[config.mk]
export PLATFORM = asap7
export DESIGN_NAME = spi_flash_responder
export DESIGN_NICKNAME = d
export VERILOG_FILES = /design/src/rtl/spi_flash_responder_pkg.sv /design/src/rtl/spi_flash_responder_sync.sv /design/src/rtl/spi_flash_responder.sv
export SDC_FILE = /design/constraint.sdc
export NUM_CORES = 1
export LEC_CHECK = 0
export ABC_AREA = 0
export BUFFER_PORTS_ARGS = -buffer_cell BUFx4_ASAP7_75t_R
export CAP_MARGIN = 20
export CORE_MARGIN = 1.5
export CORE_UTILIZATION = 60
export CORNER = BC
export CTS_BUF_LIST = BUFx8_ASAP7_75t_R
export CTS_CLUSTER_SIZE = 16
export DETAILED_ROUTE_END_ITERATION = 10
export MAX_ROUTING_LAYER = M5
export PLACE_DENSITY = 0.82
export SYNTH_ARGS = -nofsm -noshare
export SYNTH_HDL_FRONTEND = slang
export SYNTH_SLANG_ARGS = --single-unit
[constraint.sdc]
# times in ps, capacitances in fF
create_clock -name clk -period 662 [get_ports clk]
set_input_delay 198.6 -clock clk [delete_from_list [all_inputs] [get_ports clk]]
set_output_delay 198.6 -clock clk [all_outputs]
set_load 2 [all_outputs]
[src/rtl/spi_flash_responder_pkg.sv]
// Shared types and frame constants for the SPI flash read responder.
package spi_flash_responder_pkg;

  typedef enum logic [2:0] {
    ST_IDLE,
    ST_CMD,
    ST_ADDR,
    ST_DATA,
    ST_IGNORE
  } state_t;

  localparam logic [7:0] CMD_READ  = 8'h03;
  localparam int         CMD_BITS  = 8;
  localparam int         ADDR_BITS = 24;
  localparam int         CNT_W     = 5;

  localparam logic [CNT_W-1:0] CMD_LAST  = CNT_W'(CMD_BITS - 1);
  localparam logic [CNT_W-1:0] ADDR_LAST = CNT_W'(ADDR_BITS - 1);
  localparam logic [CNT_W-1:0] BYTE_LAST = CNT_W'(7);

endpackage

[src/rtl/spi_flash_responder_sync.sv]
// Multi-flop synchroniser for one SPI pin, with rise/fall strobes on the synchronised copy.
module spi_in_sync #(
  parameter int   STAGES    = 2,
  parameter logic RESET_VAL = 1'b0
) (
  input  logic i_clk,
  input  logic i_reset,
  input  logic i_d,
  output logic o_q,
  output logic o_rise,
  output logic o_fall
);

  logic [STAGES-1:0] r_sync;
  logic [STAGES:0]   r_fill;
  logic              r_prev;

  // r_fill marks when the chain and r_prev hold real pin samples, so the
  // reset value is never mistaken for an edge (e.g. CS held low across reset).
  always_ff @(posedge i_clk) begin
    if (i_reset) begin
      r_sync <= {STAGES{RESET_VAL}};
      r_fill <= '0;
      r_prev <= RESET_VAL;
    end else begin
      r_sync[0] <= i_d;
      r_fill[0] <= 1'b1;
      for (int i = 1; i < STAGES; i++) r_sync[i] <= r_sync[i-1];
      for (int i = 1; i <= STAGES; i++) r_fill[i] <= r_fill[i-1];
      r_prev <= r_sync[STAGES-1];
    end
  end

  assign o_q    = r_sync[STAGES-1];
  assign o_rise = r_fill[STAGES] & o_q & ~r_prev;
  assign o_fall = r_fill[STAGES] & ~o_q & r_prev;

endmodule

[src/rtl/spi_flash_responder.sv]
// SPI mode-0 flash emulator answering READ (0x03) with sequential bytes from a backing ROM.
module spi_flash_responder
  import spi_flash_responder_pkg::*;
#(
  parameter int ADDR_W      = 24,
  parameter int SYNC_STAGES = 2
) (
  input  logic              clk,
  input  logic              reset,
  input  logic              spi_cs_n,
  input  logic              spi_sclk,
  input  logic              spi_mosi,
  output logic              spi_miso,
  output logic [ADDR_W-1:0] rom_addr,
  input  logic [7:0]        rom_data,
  output logic              busy,
  output logic              cmd_err
);

  logic w_cs_q, w_cs_rise, w_cs_fall;
  logic w_sclk_q, w_sclk_rise, w_sclk_fall;
  logic w_mosi, w_mosi_rise, w_mosi_fall;
  logic w_unused;

  spi_in_sync #(.STAGES(SYNC_STAGES), .RESET_VAL(1'b1)) u_sync_cs (
    .i_clk(clk), .i_reset(reset), .i_d(spi_cs_n),
    .o_q(w_cs_q), .o_rise(w_cs_rise), .o_fall(w_cs_fall));

  spi_in_sync #(.STAGES(SYNC_STAGES), .RESET_VAL(1'b0)) u_sync_sclk (
    .i_clk(clk), .i_reset(reset), .i_d(spi_sclk),
    .o_q(w_sclk_q), .o_rise(w_sclk_rise), .o_fall(w_sclk_fall));

  spi_in_sync #(.STAGES(SYNC_STAGES), .RESET_VAL(1'b0)) u_sync_mosi (
    .i_clk(clk), .i_reset(reset), .i_d(spi_mosi),
    .o_q(w_mosi), .o_rise(w_mosi_rise), .o_fall(w_mosi_fall));

  assign w_unused = ^{w_cs_q, w_sclk_q, w_mosi_rise, w_mosi_fall};

  state_t                 r_state, w_state_next;
  logic [CNT_W-1:0]       r_bit_cnt;
  logic [ADDR_BITS-1:0]   r_shift, w_shift_next;
  logic [ADDR_W-1:0]      r_rom_addr;
  logic [7:0]             r_tx;
  logic                   r_miso, r_fetch, r_cmd_err;
  logic                   w_cmd_err, w_addr_done, w_byte_done;

  always_ff @(posedge clk) begin
    if (reset) r_state <= ST_IDLE;
    else       r_state <= w_state_next;
  end

  // CS rise is checked first so a coincident SCLK edge is dropped.
  always_comb begin
    w_state_next = r_state;
    w_cmd_err    = 1'b0;
    w_addr_done  = 1'b0;
    w_byte_done  = 1'b0;
    w_shift_next = {r_shift[ADDR_BITS-2:0], w_mosi};
    if (w_cs_rise) begin
      w_state_next = ST_IDLE;
    end else begin
      case (r_state)
        ST_IDLE: if (w_cs_fall) w_state_next = ST_CMD;
        ST_CMD: begin
          if (w_sclk_rise && r_bit_cnt == CMD_LAST) begin
            if (w_shift_next[7:0] == CMD_READ) begin
              w_state_next = ST_ADDR;
            end else begin
              w_state_next = ST_IGNORE;
              w_cmd_err    = 1'b1;
            end
          end
        end
        ST_ADDR: begin
          if (w_sclk_rise && r_bit_cnt == ADDR_LAST) begin
            w_state_next = ST_DATA;
            w_addr_done  = 1'b1;
          end
        end
        ST_DATA: if (w_sclk_rise && r_bit_cnt == BYTE_LAST) w_byte_done = 1'b1;
        default: ;
      endcase
    end
  end

  always_ff @(posedge clk) begin
    if (reset) begin
      r_bit_cnt  <= '0;
      r_shift    <= '0;
      r_rom_addr <= '0;
      r_tx       <= '0;
      r_miso     <= 1'b1;
      r_fetch    <= 1'b0;
      r_cmd_err  <= 1'b0;
    end else begin
      r_cmd_err <= w_cmd_err;
      r_fetch   <= w_addr_done | w_byte_done;

      if (w_state_next != r_state)
        r_bit_cnt <= '0;
      else if (w_sclk_rise && (r_state == ST_CMD || r_state == ST_ADDR || r_state == ST_DATA))
        r_bit_cnt <= w_byte_done ? '0 : r_bit_cnt + CNT_W'(1);

      if (r_state == ST_IDLE)
        r_shift <= '0;
      else if (w_sclk_rise && !w_cs_rise && (r_state == ST_CMD || r_state == ST_ADDR))
        r_shift <= w_shift_next;

      if (w_addr_done)      r_rom_addr <= w_shift_next[ADDR_W-1:0];
      else if (w_byte_done) r_rom_addr <= r_rom_addr + ADDR_W'(1);

      if (r_state != ST_DATA) begin
        r_miso <= 1'b1;
      end else if (w_sclk_fall && !w_cs_rise) begin
        r_miso <= r_tx[7];
        r_tx   <= {r_tx[6:0], 1'b0};
      end
      // ROM byte lands one clk after the address moves; SCLK timing keeps it clear of any fall.
      if (r_fetch) r_tx <= rom_data;
    end
  end

  assign spi_miso = (r_state == ST_DATA) ? r_miso : 1'b1;
  assign rom_addr = r_rom_addr;
  assign busy     = (r_state != ST_IDLE);
  assign cmd_err  = r_cmd_err;

endmodule

### After elaboration in Yosys (flattened, before gate mapping)

Cells that the tools add are included.

| word-level totals | value |
|---|---|
| output and inout port bits | 27 |
| flip-flop bits (word level) | 80 |
| logic and storage cells | 83 |
| input bits | 13 |

| operators by class | value |
|---|---|
| $add $sub $neg | 2 |
| reductions and logical operators | 18 |
| mux-type cells | 22 |
| equality and inequality tests | 9 |
| bitwise operators | 15 |

Operators with widths:

| kind | count |
|---|---|
| 24-bit two-way mux | 2 |
| 24-bit by 1-bit adder with 24-bit output, second input constant | 1 |
| 8-bit two-way mux | 3 |
| 3-bit two-way mux | 5 |
| 1-bit two-way mux | 10 |
| 3-bit one-hot mux with 3 select lines | 1 |
| 1-bit AND | 8 |
| 8-bit by 2-bit == test with 1-bit output, second input constant | 1 |
| 3-bit by 2-bit == test with 1-bit output, second input constant | 2 |
| 1-bit logical AND | 6 |
| 1-bit NOT | 6 |
| 2-bit OR reduction | 3 |
| 5-bit by 1-bit adder with 5-bit output, second input constant | 1 |
| 5-bit by 3-bit == test with 1-bit output, second input constant | 1 |
| 5-bit == test, second input constant | 1 |
| 5-bit two-way mux | 1 |
| 2-bit nonzero test | 2 |
| 4-bit OR reduction | 1 |
| 3-bit by 1-bit == test with 1-bit output, second input constant | 1 |
| 3-bit logical NOT | 1 |
| 3-bit by 2-bit != test with 1-bit output, second input constant | 1 |
| 3-bit != test | 1 |
| 3-bit nonzero test | 1 |
| 1-bit logical OR | 2 |
| other kinds (4) | 4 |

### Longest topological paths before layout

Gate-level depths: netlist of run 1.

| depth | value |
|---|---|
| depth after elaboration | 8 |
| depth in mapped cells | 9 |
| gate-level depth less buffers | 6 |

### Cells and area by module

Synthesis of run 1 repeated with hierarchy kept, for this count alone.

| second synthesis, totals | value |
|---|---|
| cell total of the unflattened synthesis | 473 |
| area, all modules | 58.801 sq um |

Modules (own cells, without submodules):

| module | sequential area each (sq um) | instances | area each (sq um) | cells each |
|---|---|---|---|---|
| spi_flash_responder | 19.246 | 1 | 50.913 | 422 |
| spi_in_sync (u_sync_mosi ...) | 1.750 | 2 | 2.639 | 17 |
| spi_in_sync (u_sync_cs) | 1.750 | 1 | 2.610 | 17 |

### Least setup slack after synthesis of run 1

Ideal clock, no wire load.

| timing | value |
|---|---|
| path kind | input port to flip-flop |
| start | input port reset |
| end | register r_shift[0] |
| setup slack | 351.8 ps |
| path buffers | 2 |
| setup time | 10.1 ps |
| stages | 5 |
| required time | 651.9 ps |
| data arrival time | 300.1 ps |
| cell sequence | BUFx2 INVx1 AND2x2 BUFx2 OA211x2 |

| on the way | value |
|---|---|
| word-level cells in the longest chain between the ends | 1 |

Ends and longest elaborated chain:

| item | RTL line | RTL |
|---|---|---|
| from (decl) | spi_flash_responder.sv:9 | `input logic reset,` |
| 2-bit OR reduction (no line) | - |  |
| to (signal assigned) | spi_flash_responder.sv:107 | `r_shift <= w_shift_next;` |
| to (decl) | spi_flash_responder.sv:41 | `logic [ADDR_BITS-1:0] r_shift, w_shift_next;` |

No other way between the ends.
A chain may end at the register's enable or synchronous reset.

### Worst setup path in the final report of run 1

| timing | value |
|---|---|
| start | register r_state[0] |
| end | output port spi_miso |

| on the way | value |
|---|---|
| word-level cells in the longest chain between the ends | 2 |

Ends and longest elaborated chain:

| item | RTL line | RTL |
|---|---|---|
| from (decl) | spi_flash_responder.sv:39 | `state_t r_state, w_state_next;` |
| from (signal assigned) | spi_flash_responder.sv:49 | `else r_state <= w_state_next;` |
| 3-bit by 2-bit == test with 1-bit output | spi_flash_responder.sv:123 | `assign spi_miso = (r_state == ST_DATA) ? r_miso : 1'b1;` |
| 1-bit two-way mux | spi_flash_responder.sv:123 |  |
| to (decl) | spi_flash_responder.sv:13 | `output logic spi_miso,` |

No other way between the ends.

==> results of run 1 <==
[logic make-up after synthesis]
group / after synthesis / synth area share
AND/OR/NAND/NOR: 150 / 0.2484
buffers and inverters: 95 / 0.08926
XOR/XNOR: 4 / 0.01155
AO/OA/AOI/OAI: 125 / 0.2465
flip-flops: 77 / 0.4043
[placed cells by master (no fill, tap or decap)]
cell type / Yosys / final
DFFHQNx1: 77 / 77
INVx1: 71 / 74
NAND2x1: 45 / 45
BUFx4: 0 / 39
OA211x2: 35 / 35
OA21x2: 33 / 33
OR3x1: 25 / 25
AO21x1: 20 / 20
NOR2x1: 19 / 19
OR4x1: 19 / 19
AND2x2: 18 / 18
AOI21x1: 16 / 16
OAI21x1: 9 / 9
BUFx8: 0 / 9
AND3x1: 8 / 8
AND4x1: 6 / 6
OR2x2: 5 / 5
AO32x1: 5 / 5
XOR2x2: 2 / 2
AND5x1: 2 / 2
XNOR2x2: 2 / 2
AO22x1: 2 / 2
OA22x2: 2 / 2
AO221x1: 2 / 2
INVx3: 0 / 2
OR3x2: 1 / 1
OR5x1: 1 / 1
AND5x2: 1 / 1
OAI22x1: 1 / 1
INVx4: 0 / 1
INVx2: 0 / 1
BUFx3: 2 / 1
[layer usage]
layer | GRT usage | up-vias | part of all wire
M1 | - | 1590 | -
M2 | 0.1768 | 2109 | 0.39
M3 | 0.1547 | 239 | 0.49
M4 | 0.01916 | 39 | 0.088
M5 | 0.02526 | 0 | 0.030
M6 | - | 0 | 0
M7 | - | - | 0
[final cells by class]
cell class                 instances  area (um2)
inverter                          71       3.106
fill                             478       28.53
tap                               70       2.041
clock buffer                       9       1.575
clock inverter                     7      0.4228
timing repair buffer              40       4.068
multi-input combinational        279       28.12
sequential                        77       22.45
[cells in the mapped netlist, types with 5 or more instances]
cell type,count,area (um2)
BUFx2,21,1.531
AND3x1,8,0.6998
OA211x2,35,4.082
AND4x1,6,0.6124
OR4x1,19,1.939
NAND2x1,45,3.937
NOR2x1,19,1.662
OA21x2,33,3.368
AND2x2,18,1.575
AO32x1,5,0.5832
OR3x1,25,2.187
AO21x1,20,1.750
OR2x2,5,0.4374
INVx1,71,3.106
AOI21x1,16,1.866
OAI21x1,9,1.050
DFFHQNx1,77,22.45
[sequential cells by signal, summed over array words and instances, names as in the netlist]
signal and count:
r_tx 8, r_shift 23, u_sync_cs.r_fill 3, u_sync_mosi.r_sync 2
rom_addr 24, u_sync_cs.r_sync 2, r_bit_cnt 5, r_state 3
u_sync_sclk.r_prev 1, r_miso 1, cmd_err 1, u_sync_cs.r_prev 1
r_fetch 1, u_sync_sclk.r_sync 2
[critical path: cells and delay by family (launching register included)]
kind	cells	cell delay, ps
flip-flops	1	54
buffers and inverters	2	48
AND/OR/NAND/NOR	2	39
[power by group through the flow]
stage / Sequential [mW] / Combinational [mW] / Clock, mW
floorplan: 0.183 / 0.00522 / 0
global placement: 0.183 / 0.00766 / 0
detailed placement: 0.183 / 0.00780 / 0
CTS: 0.177 / 0.00781 / 0.130
global route: 0.177 / 0.00817 / 0.135
finish: 0.177 / 0.00779 / 0.129
[per-stage QoR]
stage	hold slack, ps	worst slack [ps]	util
3_3_place_gp	30.96	255.0	0.6620
3_5_place_dp	31.12	251.5	0.6620
6_report	31.45	280.1	0.6841
5_1_grt	32.06	276.0	0.6841
4_1_cts	31.70	282.0	0.6841
2_1_floorplan	30.38	351.8	-
[worst paths after layout]
kind | start | to | slack [ps] | cells after the start
worst max-delay path | r_state[0]$_SDFF_PP0_ | spi_miso | 280 | 4
worst max register to register | rom_addr[0]$_SDFFE_PP0P_ | rom_addr[23]$_SDFFE_PP0P_ | 398 | 6
worst min register to register | u_sync_cs.r_sync[0]$_SDFF_PP1_ | u_sync_cs.r_sync[1]$_SDFF_PP1_ | 31 | 1
worst min-delay path | u_sync_cs.r_sync[0]$_SDFF_PP1_ | u_sync_cs.r_sync[1]$_SDFF_PP1_ | 31 | 1
==> results.cfg, run 1 <==
[run_status]
status = finished, final reports clean

[detailed_routing]
drt-total-wl_mm = 1.017
dr_wl_m3_um = 495
avgViaCountPerCell = 7.192
drtAntennaViolNets = 0
m2_length_um = 401
drc = 0
via_count = 3977
avgRoutedWirePerCell_um = 1.839
drt-pass1-iter-count = 3
m4_length_um = 89
drtIter0Drc = 130

[power]
pwr-share-seq = 0.564
swShare = 0.2199
p_per_area_nw_per_um2 = 5089
ir_drop_mv = 1.839
p_int_mw = 0.2453
finalPower_mw = 0.3144
leakagePower_nw = 42.05
p_clk_frac = 0.411
switching_power_mw = 0.06914
combPwrFrac = 0.025

[setup_path]
worstSetupStartpointType = flip-flop
crit_arrival_ps = 183
critPathKind = flip-flop to output pin
slowest_delay_ps = 54
cp-end-kind = output pin
crit_chain = INVx1 -> AND3x1 -> NAND2x1 -> BUFx4
crit_path_max_fanout = 7
crit_required_ps = 463
slowest_stage = DFFHQNx1

[layout]
final_area_um2 = 61.79
finalNonFillerCells = 553
antenna_cells = 0
area_growth_pct = 11.26
nNetsFinal = 491
drive_gt1_frac = 0.3147

[clock_network]
cts_setup_buffers = 0
cts.clk_slew.worst_paths_ps = 12
ctsHtreeMaxLevel = 3
cts_tree = done
clock_latency_ps = 40
cts_buffers = 9
clockBufferDepth = 2
clockRootBuffer = BUFx8
cts_resized = 0
cts.hold.buffers_added = 0
clkSinkCount = 77

[synthesis]
syn_nets = 464
yosysWarnings = 1
ys_seq_elements = 77
ys.flop_type = DFFHQNx1
syn_area_per_cell_um2 = 0.1231
ys_seq_area_frac = 0.4043
async_reset_ff_frac = 0
synthCells = 451
yosysUniqueCellTypes = 29
syn-cell-area_um2 = 55.54

[place]
dp_hpwl_um = 710.9
place_inst = 537
post_dp_cell_area_um2 = 59.79
gp_congestion = 0.5826
io_buffer_count = 39

[sta]
worstMarginPinSlew_ps = 145.3
fmax_ghz = 2.619
hold_viol_final = 0
fin_skew_ps = 2.192
finalCriticalPeriod_ps = 381.9
rsz0062_at_grt = false
setup_viol = 0
slew_headroom = 0.5458
tns_ps = 0
finalCritPeriodShare = 0.5768
final_max_slew_viol_count = 0

[floorplan]
start_util = 0.6148
die_w_um = 12.62
fp.dieArea_um2 = 159.3
pin_count = 40
die_y_um = 12.62
core_area_um2 = 90.32
fp-row-count = 35

[worst_hold_path]
hold_path.class = flip-flop to flip-flop

[grt]
grt_max_degree = 47
grt_pass1_vias = 3754
grt.total_usage = 0.1007
overflow = 0
grt_pass1_wl_mm = 1.664

[flow_run]
cap_violations = 0
(Power assumes the default switching activity.)
==> inputs of run 2 (changes only) <==
==> constraint.sdc (replaced) <==
# times in ps, capacitances in fF
create_clock -name clk -period 370 [get_ports clk]
set_input_delay 111 -clock clk [delete_from_list [all_inputs] [get_ports clk]]
set_output_delay 111 -clock clk [all_outputs]
set_load 2 [all_outputs]
==> results.cfg, run 2 (synthesis results as in run 1) <==
[place]
dp_hpwl_um = 699
gp_congestion = 0.5917
post_dp_cell_area_um2 = 59.94
io_buffer_count = 39

[floorplan]
pin_count = 40
start_util = 0.6148
fp.dieArea_um2 = 159.3
core_area_um2 = 90.32
die_w_um = 12.62
die_y_um = 12.62
fp-row-count = 35

[grt]
grt.total_usage = 0.1012
overflow = 0
grt_max_degree = 27
grt_pass1_wl_mm = 1.667
grt_pass1_vias = 3687

[setup_path]
cp-end-kind = output pin
crit_arrival_ps = 181
reg2reg_slack_ps = 109
critPathKind = flip-flop to output pin
crit_required_ps = 259
reg2reg_from = rom_addr[0]$_SDFFE_PP0P_
reg2regPathDepth = 6
worstSetupStartpointType = flip-flop
reg2reg_to = rom_addr[23]$_SDFFE_PP0P_
crit_path_max_fanout = 7

[layout]
nNetsFinal = 492
postLayoutCoreUtil = 0.6867
area_growth_pct = 11.68
final_area_um2 = 62.02
antenna_cells = 0
drive_gt1_frac = 0.3202
final_cell_mix = 77 x DFFHQNx1, 72 x INVx1, 45 x NAND2x1
largest_reg_flops = 24
final_common_cell = DFFHQNx1

[sta]
tns_ps = 0
fmax_ghz = 3.430
hold_viol_final = 0
rsz0062_at_grt = false
finalCriticalPeriod_ps = 291.6
finalCritPeriodShare = 0.7880
whs_ps = 29.30
setup_viol = 0
fin_skew_ps = 2.669
final_max_slew_viol_count = 0
slew_headroom = 0.5427
worstMarginPinSlew_ps = 146.3

[clock_network]
cts.hold.buffers_added = 0
clockRootBuffer = BUFx8
cts.clk_slew.worst_paths_ps = 13
clockBufferDepth = 2
cts_resized = 0
cts_buffers = 9
cts_tree = done
clkSinkCount = 77
clock_latency_ps = 41
cts_setup_buffers = 0
ctsHtreeMaxLevel = 3

[worst_hold_path]
hold_path.class = flip-flop to flip-flop
worstHoldStart = u_sync_cs.r_sync[0]$_SDFF_PP1_
hold_depth = 1
holdPathEnd = u_sync_cs.r_sync[1]$_SDFF_PP1_

[power]
finalPower_mw = 0.5710
p_per_area_nw_per_um2 = 9206
leakagePower_nw = 42.32
ir_drop_mv = 3.071

[detailed_routing]
drtIter0Drc = 130
avgRoutedWirePerCell_um = 1.798
top_layer = M5
drtAntennaViolNets = 0
drt-total-wl_um = 996
m2_length_um = 409
dr_wl_m3_um = 471
avgViaCountPerCell = 7.188
m4_length_um = 85
drc = 0
via_count = 3982
drt-pass1-iter-count = 4

[run_status]
status = finished, final reports clean

[flow_run]
cap_violations = 0
[run 2: cell count changes in the layout (fill, tap and decap cells not counted)]
cell    delta
INVx4      +2
INVx1      -2
BUFx6f     +1
[run 2: critical path, cell delays in order (launching register included)]
cell	delay, ps
DFFHQNx1	54
INVx1	27
AND3x1	31
NAND2x1	8
BUFx4	20
[run 2: power by group]
| group | switching, mW | internal (mW) | leakage (nW) |
|---|---|---|---|
| logic | 0.00754 | 0.00660 | 28.1 |
| clock network | 0.121 | 0.119 | 1.71 |
| registers | 0.00171 | 0.315 | 12.5 |
[run 2: layer usage]
layer,track usage,up-vias
M1,-,1592
M2,0.1794,2144
M3,0.1519,210
M4,0.02333,36
M5,0.02425,0
M6,-,0
M7,-,-
[run 2: worst max-delay path by stage]
stage,start,endpoint,cells past startpoint
2_1_floorplan,rom_addr[0]$_SDFFE_PP0P_,rom_addr[13]$_SDFFE_PP0P_,7
4_1_cts,r_state[0]$_SDFF_PP0_,spi_miso,4
3_3_place_gp,reset,rom_addr[22]$_SDFFE_PP0P_,5
6_report,r_state[0]$_SDFF_PP0_,spi_miso,4
5_1_grt,r_state[0]$_SDFF_PP0_,spi_miso,4
3_5_place_dp,reset,rom_addr[22]$_SDFFE_PP0P_,5
[run 2: layout make-up]
class,count,area (um2)
Fill cell,501,28.30
Sequential cell,77,22.45
Inverter,71,3.106
Timing Repair Buffer,41,4.214
Clock buffer,9,1.575
Clock inverter,7,0.5103
Tap cell,70,2.041
Multi-Input combinational cell,279,28.12
[run 2: through the flow]
step,worst slack [ps],std cells
4_1_cts,79.44,554
3_5_place_dp,90.40,538
2_1_floorplan,141.3,451
6_report,78.43,554
3_3_place_gp,90.10,538
5_1_grt,71.94,554
==> inputs of run 3 (changes only) <==
--- a/config.mk
+++ b/config.mk
@@ -5,7 +5,7 @@
 export SDC_FILE = /design/constraint.sdc
 export NUM_CORES = 1
 export LEC_CHECK = 0
-export ABC_AREA = 0
+export ABC_AREA = 1
 export BUFFER_PORTS_ARGS = -buffer_cell BUFx4_ASAP7_75t_R
 export CAP_MARGIN = 20
 export CORE_MARGIN = 1.5
==> constraint.sdc (replaced) <==
# times in ps, capacitances in fF
create_clock -name clk -period 295 [get_ports clk]
set_input_delay 88.5 -clock clk [delete_from_list [all_inputs] [get_ports clk]]
set_output_delay 88.5 -clock clk [all_outputs]
set_load 2 [all_outputs]
==> results.cfg, run 3 <==
[run_status]
status = finished, final reports clean

[sta]
fmax_ghz = 3.612
hold_viol_final = 0
fin_skew_ps = 2.887
whs_ps = 30.72
setup_viol = 0
worstMarginPinSlew_ps = 108.7
finalCriticalPeriod_ps = 276.9
rsz0062_at_grt = false
slew_headroom = 0.6604
final_max_slew_viol_count = 0
finalCritPeriodShare = 0.9385
tns_ps = 0

[worst_hold_path]
hold_path.class = flip-flop to flip-flop

[power]
ir_drop_mv = 4.298
p_per_area_nw_per_um2 = 10710
leakagePower_nw = 45.14

[floorplan]
core_area_um2 = 100.9
die_y_um = 13.15
start_util = 0.6125
fp-row-count = 37
die_w_um = 13.15
pin_count = 40
fp.dieArea_um2 = 172.9

[clock_network]
clkSinkCount = 77
clockBufferDepth = 2
cts.hold.buffers_added = 0
cts.clk_slew.worst_paths_ps = 13
ctsHtreeMaxLevel = 3
cts_tree = done
cts_buffers = 9
cts_setup_buffers = 0
cts_resized = 0
clock_latency_ps = 42
clockRootBuffer = BUFx8

[synthesis]
ys_seq_area_frac = 0.3634
ys.flop_type = DFFHQNx1
yosysWarnings = 1
synth_common_cells = 77 x DFFHQNx1, 66 x INVx1, 64 x NAND2x1
synth.top_cell.area_share = 0.3634
yosysMostFrequentCell = DFFHQNx1
synthCells = 483
synth_top_area_cell = DFFHQNx1
syn_nets = 496
syn_area_per_cell_um2 = 0.1279
async_reset_ff_frac = 0
yosysUniqueCellTypes = 37
ys_seq_elements = 77
synth.area.top_cells = DFFHQNx1 36%, NAND2x1 9.1%, NOR2x1 6.4%
syn-cell-area_um2 = 61.79

[grt]
overflow = 0
grt.total_usage = 0.09922
grt_pass1_wl_mm = 1.756
grt_max_degree = 47
grt_pass1_vias = 3818

[setup_path]
critPathKind = flip-flop to output pin
crit_required_ps = 207
cp-end-kind = output pin
worstSetupStartpointType = flip-flop
crit_path_max_fanout = 9
crit_arrival_ps = 188

[layout]
largest_reg_flops = 24
nFillCells = 523
drive_gt1_frac = 0.2923
antenna_cells = 0
final_common_cell = DFFHQNx1
area_growth_pct = 10.45
nNetsFinal = 528
final_cell_mix = 77 x DFFHQNx1, 66 x INVx1, 64 x NAND2x1
multi_input_area_um2 = 33.29
seq_area_um2 = 22.45

[detailed_routing]
drtAntennaViolNets = 0
via_count = 4043
avgRoutedWirePerCell_um = 1.788
drtIter0Drc = 63
drt-total-wl_mm = 1.062
avgViaCountPerCell = 6.806
drc = 0
drt-pass1-iter-count = 4

[place]
gp_congestion = 0.5717
io_buffer_count = 39
dp_hpwl_um = 770.9

[flow_run]
cap_violations = 0
==> run 3: cell count changes after synthesis, sizes merged, moves of 10 or more <==
cell / before / now
AOI21: 16 / 33
OR4: 19 / 3
OR3: 26 / 1
OA211: 35 / 25
OA21: 33 / 13
NOR2: 19 / 49
AOI22: 0 / 20
NAND2: 45 / 68
==> run 3: per-stage QoR <==
step | worst slack [ps] | instances | area (um2) | power (mW) | util
floorplan | 89.83 | 483 | 61.79 | 0.4232 | -
global placement | 48.88 | 578 | 66.06 | 0.4297 | 0.6549
detailed placement | 45.87 | 578 | 66.06 | 0.4299 | 0.6549
CTS | 18.60 | 594 | 68.25 | 0.7331 | 0.6765
global route | 12.07 | 594 | 68.25 | 0.7458 | 0.6765
finish | 18.14 | 594 | 68.25 | 0.7310 | 0.6765
==> run 3: final timing paths <==
path                                        from                              to  slack [ps]  cells past startpoint
setup / recovery           r_state[0]$_SDFF_PP0_                        spi_miso          18                      5
hold / removal    u_sync_cs.r_sync[0]$_SDFF_PP1_  u_sync_cs.r_sync[1]$_SDFF_PP1_          31                      1
hold reg to reg   u_sync_cs.r_sync[0]$_SDFF_PP1_  u_sync_cs.r_sync[1]$_SDFF_PP1_          31                      1
setup reg to reg           r_state[0]$_SDFF_PP0_        rom_addr[5]$_SDFFE_PP0P_          37                      7
==> run 3: final cells by class <==
class | count | share of cell area
tap | 74 | 0.03162
clock inverter | 7 | 0.008972
clock buffer | 9 | 0.02307
inverter | 79 | 0.05405
sequential | 77 | 0.3290
timing repair buffer | 44 | 0.06558
multi-input combinational | 304 | 0.4877
==> run 3: where the power goes <==
| group | internal (mW) | switching, mW |
|---|---|---|
| Clock | 0.153 | 0.161 |
| Sequential | 0.395 | 0.00178 |
| Combinational | 0.00893 | 0.0108 |
==> run 3: per-layer routing <==
metal,up-vias,global-route usage,routed length (um)
M7,-,-,0
M6,0,-,0
M5,0,0.02175,27
M4,27,0.02589,86
M3,197,0.1479,512
M2,2177,0.1758,437
M1,1642,-,-
==> run 3: kinds of logic (layout without fill, tap and decap cells) <==
group,count (synthesis),after routing,share of synthesized area
XOR/XNOR,12,12,0.03115
AND/OR/NAND/NOR,172,172,0.2789
AO/OA/AOI/OAI,120,120,0.2286
flip-flops,77,77,0.3634
buffers and inverters,102,139,0.09792
==> run 3: critical path, stage by stage (launching register included) <==
cell	delay, ps
DFFHQNx1	58
INVx3	12
AND3x1	23
BUFx3	20
NAND2x1	10
BUFx4	21
